===== src/rtl/serial_subtractor.sv =====
// serial_subtractor: bit-serial two's-complement subtractor, D = A - B - BI.
// One difference bit per clock, LSB first, through a single full-subtractor
// cell and a borrow flop. Results are registered and held between completions.
module serial_subtractor #(
  parameter int DATA_WIDTH = 32
) (
  input  logic                  CLK,
  input  logic                  RST,
  input  logic                  START,
  input  logic [DATA_WIDTH-1:0] A,
  input  logic [DATA_WIDTH-1:0] B,
  input  logic                  BI,
  output logic [DATA_WIDTH-1:0] D,
  output logic                  BO,
  output logic                  V,
  output logic                  Z,
  output logic                  BUSY,
  output logic                  DONE
);

  localparam int CW = (DATA_WIDTH > 2) ? $clog2(DATA_WIDTH) : 1;
  localparam logic [CW-1:0] LAST_CNT = CW'(DATA_WIDTH - 1);

  typedef enum logic [1:0] {
    IDLE = 2'd0,
    RUN  = 2'd1,
    FIN  = 2'd2
  } state_t;

  state_t                state;
  logic [DATA_WIDTH-1:0] areg;
  logic [DATA_WIDTH-1:0] breg;
  logic [DATA_WIDTH-1:0] dreg;
  logic                  br;
  logic [CW-1:0]         cnt;
  logic                  amsb;
  logic                  bmsb;

  logic                  bit_a;
  logic                  bit_b;
  logic                  d_bit;
  logic                  br_next;
  logic [DATA_WIDTH-1:0] d_next;
  logic                  last;
  logic                  accept;

  // Full-subtractor cell on the current LSBs plus the shifted result word.
  always_comb begin
    bit_a   = areg[0];
    bit_b   = breg[0];
    d_bit   = bit_a ^ bit_b ^ br;
    br_next = (~bit_a & bit_b) | (~(bit_a ^ bit_b) & br);
    d_next  = {d_bit, dreg[DATA_WIDTH-1:1]};
    last    = (cnt == LAST_CNT);
    // START is only honoured while not busy; FIN accepts for back-to-back.
    accept  = START && ((state == IDLE) || (state == FIN));
  end

  // Control FSM, datapath shift registers and registered result outputs.
  // The final bit is folded straight into the outputs on the transition into
  // FIN so that DONE is visible exactly DATA_WIDTH cycles after the accept.
  always_ff @(posedge CLK) begin
    if (RST) begin
      state <= IDLE;
      areg  <= '0;
      breg  <= '0;
      dreg  <= '0;
      br    <= 1'b0;
      cnt   <= '0;
      amsb  <= 1'b0;
      bmsb  <= 1'b0;
      D     <= '0;
      BO    <= 1'b0;
      V     <= 1'b0;
      Z     <= 1'b0;
      BUSY  <= 1'b0;
      DONE  <= 1'b0;
    end else begin
      case (state)
        IDLE, FIN: begin
          DONE <= 1'b0;
          if (accept) begin
            areg  <= A;
            breg  <= B;
            br    <= BI;
            cnt   <= '0;
            dreg  <= '0;
            amsb  <= A[DATA_WIDTH-1];
            bmsb  <= B[DATA_WIDTH-1];
            BUSY  <= 1'b1;
            state <= RUN;
          end else begin
            state <= IDLE;
          end
        end
        RUN: begin
          areg <= areg >> 1;
          breg <= breg >> 1;
          dreg <= d_next;
          br   <= br_next;
          cnt  <= cnt + 1'b1;
          if (last) begin
            D     <= d_next;
            BO    <= br_next;
            // Overflow depends only on operand signs and result sign; the
            // borrow-in cannot flip the sign relationship on its own.
            V     <= (amsb ^ bmsb) & (d_bit ^ amsb);
            Z     <= ~|d_next;
            DONE  <= 1'b1;
            BUSY  <= 1'b0;
            state <= FIN;
          end
        end
        default: begin
          DONE  <= 1'b0;
          BUSY  <= 1'b0;
          state <= IDLE;
        end
      endcase
    end
  end

endmodule


===== config.mk =====
export PLATFORM = ihp-sg13g2
export DESIGN_NAME = serial_subtractor
export DESIGN_NICKNAME = d
export VERILOG_FILES = /design/src/rtl/serial_subtractor.sv
export SDC_FILE = /design/constraint.sdc
export NUM_CORES = 1
export LEC_CHECK = 0
export BUFFER_PORTS_ARGS = -buffer_cell sg13g2_buf_2
export CAP_MARGIN = 20
export CORE_MARGIN = 20
export CORE_UTILIZATION = 30
export DETAILED_ROUTE_END_ITERATION = 8
export HOLD_SLACK_MARGIN = 0.1
export PLACE_DENSITY = 0.45
export SLEW_MARGIN = 40
export SYNTH_ARGS = -nofsm -noshare
export SYNTH_HDL_FRONTEND = slang
export SYNTH_SLANG_ARGS = --single-unit

===== constraint.sdc =====
create_clock -name CLK -period 1.37 [get_ports CLK]
set_clock_uncertainty 0.05 [all_clocks]
set_input_delay 0.137 -clock CLK [delete_from_list [all_inputs] [get_ports CLK]]
set_output_delay 0.137 -clock CLK [all_outputs]
set_load 0.02 [all_outputs]

==> flow_summary.json, run 1 <==
{
  "outcome": "finished with violations",
  "violations": "fanout limit",
  "final_antenna_net_count": 0,
  "die_height_um": 245,
  "drc_errors": 0,
  "synth-seq-cells": 142,
  "drv_fanout": 1,
  "cts_tree": "done",
  "core_um2": 41100,
  "min_period_ns": 1.20,
  "fillers": 2572,
  "grt_pass1_wl_um": 39600,
  "worstMarginPinSlew_ns": 0.326,
  "fin_util_pct": 42.0,
  "min_period_over_period_pct": 87.3,
  "hp-class": "flop to flop",
  "yosys.area.top_type": "dfrbpq_1",
  "slew_headroom_pct": 87.0,
  "r2r-end": "D[17]",
  "cp.arrival_ns": 1.39,
  "ys_seq_area_share_pct": 55.0,
  "fin_area_um2": 17200,
  "critPathKind": "primary input to flop",
  "insertedDiodeCount": 0,
  "cts.path.max_buffers": 3,
  "synthCells": 685,
  "combPwrFrac_pct": 7.6,
  "rsz0062_at_grt": "no",
  "p_int_uw": 9840,
  "power_frac_seq_pct": 50.2,
  "worstSetupEndpointType": "flop",
  "pwr-share-clk_pct": 42.2,
  "place_area_um2": 14600,
  "grt_pass1_vias": 6056,
  "setup_violations": 0,
  "timing.rr.start": "state[0]",
  "cp_slowest_stage_delay_ns": 0.37,
  "area_growth_pct": 36.3,
  "path_cells": "dlygate4sd3_1, buf_2, nor2b_1, nor3_2, buf_1, a21o_1",
  "rows": 53,
  "synth_top_area_share_pct": 55.0,
  "synth_area_um2": 12600,
  "root_buffer": "buf_8",
  "drtIter0Drc": 161,
  "grt-ovfl-total": 0,
  "path_clk_slew_ns": 0.03,
  "synth_common_cells": "dfrbpq_1, nor2_1, nor3_1, mux2_1, nand2_1",
  "yosys-top-cells-area": "dfrbpq_1, nor2_1, mux2_1, nor3_1, buf_8",
  "grtUsageTotal_pct": 5.62,
  "startpoint_type": "primary input",
  "gp_routability_congestion": 0.519,
  "post-synth-top-count-cell": "dfrbpq_1",
  "dieWidth_um": 245,
  "crit_end": "dreg[6]",
  "leakage_uw": 1.59,
  "grt_max_degree": 17,
  "die_area_um2": 60200,
  "switchingPower_uw": 2000,
  "swShare_pct": 16.9,
  "dr_total_vias": 5473,
  "synth_cell_types": 32,
  "drv_slew": 0,
  "routed_via_density": 4.99,
  "drt-total-wl_um": 24900,
  "r2r_cells": 6,
  "dr.pass1.iters": 4,
  "clkLatencyLatePin_ns": 0.37,
  "ioPinCount": 105,
  "crit_slowest_cell": "dlygate4sd3_1",
  "ys.flop_type": "dfrbpq_1",
  "start_util_pct": 30.8,
  "nNetsFinal": 1153,
  "antenna_found_initial": 0,
  "clock_sinks": 142,
  "r2r_slack_ns": 0.17,
  "maxCapViolCount": 0,
  "timing.critical_path.fanout_max": 8,
  "portBuffers": 104,
  "peakVddDrop_mv": 14.6,
  "power.density_nw_per_um2": 687,
  "yosysWarnings": 1,
  "hpwlAfterDp_um": 18600,
  "final.setup.tns_ns": 0,
  "avgRoutedWirePerCell_um": 22.7,
  "cts_buffers": 49,
  "taps": 0,
  "required_ns": 1.57,
  "h-tree-depth": 5,
  "fmax_ghz": 0.836,
  "hold_viol": 0,
  "drive_gt1_share_pct": 18.8,
  "syn_area_per_cell_um2": 18.5,
  "startpoint": "START"
}
[routing by layer]
layer	track usage (%)	vias to the layer above	routed length [µm]	part of all wire, %
Metal1	-	3085	-	-
Metal4	0	0	195	0.78
Metal5	0	-	0	0
Metal3	9.30	28	11100	44
Metal2	13.6	2360	13700	55
[timing repair]
item	CTS	global route
endpoints found under the hold margin	70	0
setup endpoints to repair	0	34
setup buffers	0	1
hold buffers	67	0
resized for setup	0	1
[kinds of logic (layout without fill, tap and decap cells)]
family	after synthesis	after routing	synth area share, %
XOR/XNOR	3	3	0.344
AO/OA/AOI/OAI	94	94	7.63
buffers and inverters	57	328	7.17
other	1	142	0.0574
flip-flops	142	142	55.0
AND/OR/NAND/NOR	336	336	22.3
multiplexers	52	52	7.46
[state kept, by name, summed over array words and instances, names as in the netlist]
signal	cells
D	32
areg	32
breg	32
dreg	31
cnt	5
state	2
BO	1
BUSY	1
DONE	1
V	1
Z	1
amsb	1
bmsb	1
br	1
[worst min-delay path by stage]
| stage | cells after the start | startpoint | slack [ns] | to |
|---|---|---|---|---|
| after floorplan | 2 | B[31] | 0.21 | breg[31] |
| after global placement | 2 | Z | 0.23 | Z |
| after detailed placement | 2 | D[2] | 0.24 | D[2] |
| after CTS | 2 | Z | 0.24 | Z |
| after global routing | 2 | Z | 0.26 | Z |
| final | 2 | Z | 0.24 | Z |
[power groups by stage]
stage	Clock (µW)	Sequential, µW	Combinational [µW]
2_1_floorplan	0	5970	592
3_3_place_gp	0	5990	784
3_5_place_dp	0	5990	781
4_1_cts	5100	5950	905
5_1_grt	5300	5960	1010
6_report	5000	5940	895
[worst max-delay path, delay by kind of cell]
family                 cells  cell delay, ns
buffers and inverters      3            0.68
AND/OR/NAND/NOR            2            0.42
AO/OA/AOI/OAI              1            0.14
[final cells by class]
| type | count | area [µm²] | area share [%] |
|---|---|---|---|
| clock inverter | 14 | 76.2 | 0.442 |
| clock buffer | 49 | 1500 | 8.72 |
| sequential | 142 | 6960 | 40.3 |
| inverter | 5 | 27.2 | 0.158 |
| multi-input combinational | 485 | 4780 | 27.7 |
| timing repair buffer | 260 | 2870 | 16.6 |
| tie | 142 | 1030 | 5.98 |
[stage by stage]
step	hold slack, ns	setup slack [ns]	std cells	power, µW
after floorplan	0.205	0.362	826	6560
after global placement	0.229	0.123	966	6780
after detailed placement	0.239	0.0813	966	6770
after CTS	0.244	0.0740	1096	11900
after global routing	0.262	0.0457	1097	12300
final	0.236	0.174	1097	11800
[placed cells by master (no fill, tap or decap), types with 2 or more instances in the layout]
master,count
a21o_1,30
a21oi_1,44
a22oi_1,2
and2_1,31
buf_1,63
buf_16,16
buf_2,120
buf_8,42
dfrbpq_1,142
dlygate4sd3_1,67
inv_1,19
mux2_1,52
nand2_1,52
nand2_2,19
nand2b_1,7
nand3_1,2
nand3b_1,3
nand4_1,3
nor2_1,133
nor2_2,3
nor2b_1,2
nor3_1,66
nor3_2,2
nor4_1,7
o21ai_1,18
tiehi,142
xnor2_1,3
Power figures use the tool's default switching activity.
==> run 2, diff against run 1 <==
--- a/config.mk
+++ b/config.mk
@@ -11,7 +11,7 @@
 export CORE_UTILIZATION = 30
 export DETAILED_ROUTE_END_ITERATION = 8
 export HOLD_SLACK_MARGIN = 0.1
-export PLACE_DENSITY = 0.45
+export PLACE_DENSITY = 0.46
 export SLEW_MARGIN = 40
 export SYNTH_ARGS = -nofsm -noshare
 export SYNTH_HDL_FRONTEND = slang
==> constraint.sdc (replaced) <==
create_clock -name CLK -period 1 [get_ports CLK]
set_clock_uncertainty 0.05 [all_clocks]
set_input_delay 0.1 -clock CLK [delete_from_list [all_inputs] [get_ports CLK]]
set_output_delay 0.1 -clock CLK [all_outputs]
set_load 0.02 [all_outputs]
==> run 2 against run 1 <==
Against the previous run: the run ends with fanout limit, setup timing unresolved; clock power is 37% higher; final cell count is 6.7% higher; largest cell class unchanged; non-clock buffer count is 73 higher; global-route usage is 0.29 points higher; critical path depth is 1 higher; sequential power is 37% higher; clock-buffer cell count stayed put; sequential share of layout area is 6.2 points lower; critical path type is now flop to flop; die area stayed put; register-to-register slack worse by 0.26 ns.
==> flow_summary.json, run 2 (synthesis results as in run 1) <==
{
  "min_period_ns": 1.08,
  "placedCellCount": 1021,
  "critPathKind": "flop to flop",
  "die_area_um2": 60200,
  "maxCapViolCount": 0,
  "most-common-layout-cells": "tiehi, dfrbpq_1, buf_2",
  "taps": 0,
  "peakVddDrop_mv": 15.4,
  "path_cells": "nor2b_2, buf_8, nand4_1, buf_4, buf_4, nand2_1, a21oi_2",
  "crit_slowest_cell": "dfrbpq_2",
  "whs_path_depth": 5,
  "setup_violations": 120,
  "required_ns": 1.19,
  "min_period_over_period_pct": 108,
  "layout_commonest_cell": "tiehi",
  "h-tree-depth": 5,
  "cts_tree": "done",
  "swShare_pct": 17.6,
  "worstSetupEndpointType": "flop",
  "critPathMostFrequentCell": "buf_4",
  "final_cells": 1170,
  "hp-class": "primary input to flop",
  "hold_viol": 0,
  "fin_ws_ns": -0.0822,
  "leakage_uw": 1.48,
  "nNetsFinal": 1226,
  "switchingPower_uw": 2990,
  "routed_via_density": 4.90,
  "timing.rr.start": "state[0]",
  "final.setup.tns_ns": -4.84,
  "top_regs": "D (32), areg (32), breg (32)",
  "hp-start": "RST",
  "drtIter0Drc": 162,
  "final_antenna_net_count": 0,
  "cp.arrival_ns": 1.27,
  "slew_headroom_pct": 89.8,
  "combPwrFrac_pct": 11.7,
  "drv_slew": 0,
  "dr.pass1.iters": 4,
  "grtUsageTotal_pct": 5.91,
  "worstMarginPinSlew_ns": 0.256,
  "die_height_um": 245,
  "drive_gt1_share_pct": 40.3,
  "fin_area_um2": 20400,
  "fmax_ghz": 0.924,
  "startpoint": "state[0]",
  "power.density_nw_per_um2": 834,
  "clock_sinks": 142,
  "clkLatencyLatePin_ns": 0.37,
  "dr_total_vias": 5734,
  "core_um2": 41100,
  "finalHoldWorstSlack_ns": 0.105,
  "grt-ovfl-total": 0,
  "cts_buffers": 49,
  "grt_max_degree": 17,
  "hpwlAfterDp_um": 19200,
  "portBuffers": 104,
  "antenna_found_initial": 0,
  "avgRoutedWirePerCell_um": 23.1,
  "outcome": "finished with violations",
  "ioPinCount": 105,
  "pwr-share-clk_pct": 40.3,
  "place_area_um2": 15300,
  "r2r_cells": 7,
  "grt_pass1_vias": 6473,
  "rows": 53,
  "area_growth_pct": 61.2,
  "dieWidth_um": 245,
  "startpoint_type": "flop",
  "path_clk_slew_ns": 0.03,
  "drv_fanout": 1,
  "timing.critical_path.fanout_max": 8,
  "drt-total-wl_um": 27100,
  "drc_errors": 0,
  "power_frac_seq_pct": 48.0,
  "cts.path.max_buffers": 3,
  "violations": "fanout limit, setup timing",
  "gp_routability_congestion": 0.523,
  "insertedDiodeCount": 0,
  "p_int_uw": 14000,
  "rsz0062_at_grt": "yes",
  "grt_pass1_wl_um": 41500,
  "start_util_pct": 30.8,
  "cp_slowest_stage_delay_ns": 0.20,
  "root_buffer": "buf_8"
}
[run 2: changes by cell type in the layout (fill, tap and decap cells not counted), moves of 28 or more]
cell     previous run  this run
a21oi_1            44        16
a21oi_2             0        28
buf_8              42        80
nand2_1            52        21
nand2_2            19        50
nor2_1            133        66
nor2_2              3        70
nor3_1             66         6
nor3_2              2        62
[run 2: final cells by class]
class,count,area (µm²)
timing repair buffer,333,5000
multi-input combinational,485,5790
sequential,142,6970
tie,142,1030
clock buffer,49,1500
inverter,5,27.2
fill,2324,20700
clock inverter,14,76.2
[run 2: metrics by stage]
stage               util, %  power [µW]  setup slack [ns]
floorplan                 -        8990           0.00250
global placement       37.3        9400            -0.130
detailed placement     37.4        9400            -0.187
CTS                    45.7       16600           -0.0845
global route           49.7       17600            -0.145
finish                 49.7       17000           -0.0822
[run 2: path summary, 6_finish.rpt]
kind              endpoint  slack (ns)
hold / removal           Z        0.10
setup / recovery      D[5]       -0.08
setup reg to reg      D[5]       -0.08
hold reg to reg          Z        0.24
[run 2: worst max-delay path: cells and delay by family (launching register included)]
family | cells | cell delay [ns]
simple gates | 3 | 0.29
compound gates | 1 | 0.06
buf+inv | 3 | 0.35
flops | 1 | 0.20
[run 2: routing by layer]
metal   routed length, µm  global-route usage [%]  vias to the layer above
Metal5                  0                       0                        -
Metal4                103                       0                        0
Metal2              15400                    14.4                     2470
Metal1                  -                       -                     3244
Metal3              11600                    9.77                       20
[run 2: timing repair]
item                                    4_1_cts  5_1_grt
hold buffers                                 67        1
endpoints found under the hold margin        71        5
setup buffers                                13       12
endpoints found under the setup margin      131      138
resized for setup                           108      205
pin swaps                                    25       69
[run 2: power by group through the flow]
stage               clock (µW)  combinational [µW]  sequential [µW]
floorplan                    0                 811             8180
global placement             0                1200             8200
detailed placement           0                1190             8200
CTS                       6980                1490             8140
global route              7260                2150             8170
finish                    6860                1990             8150
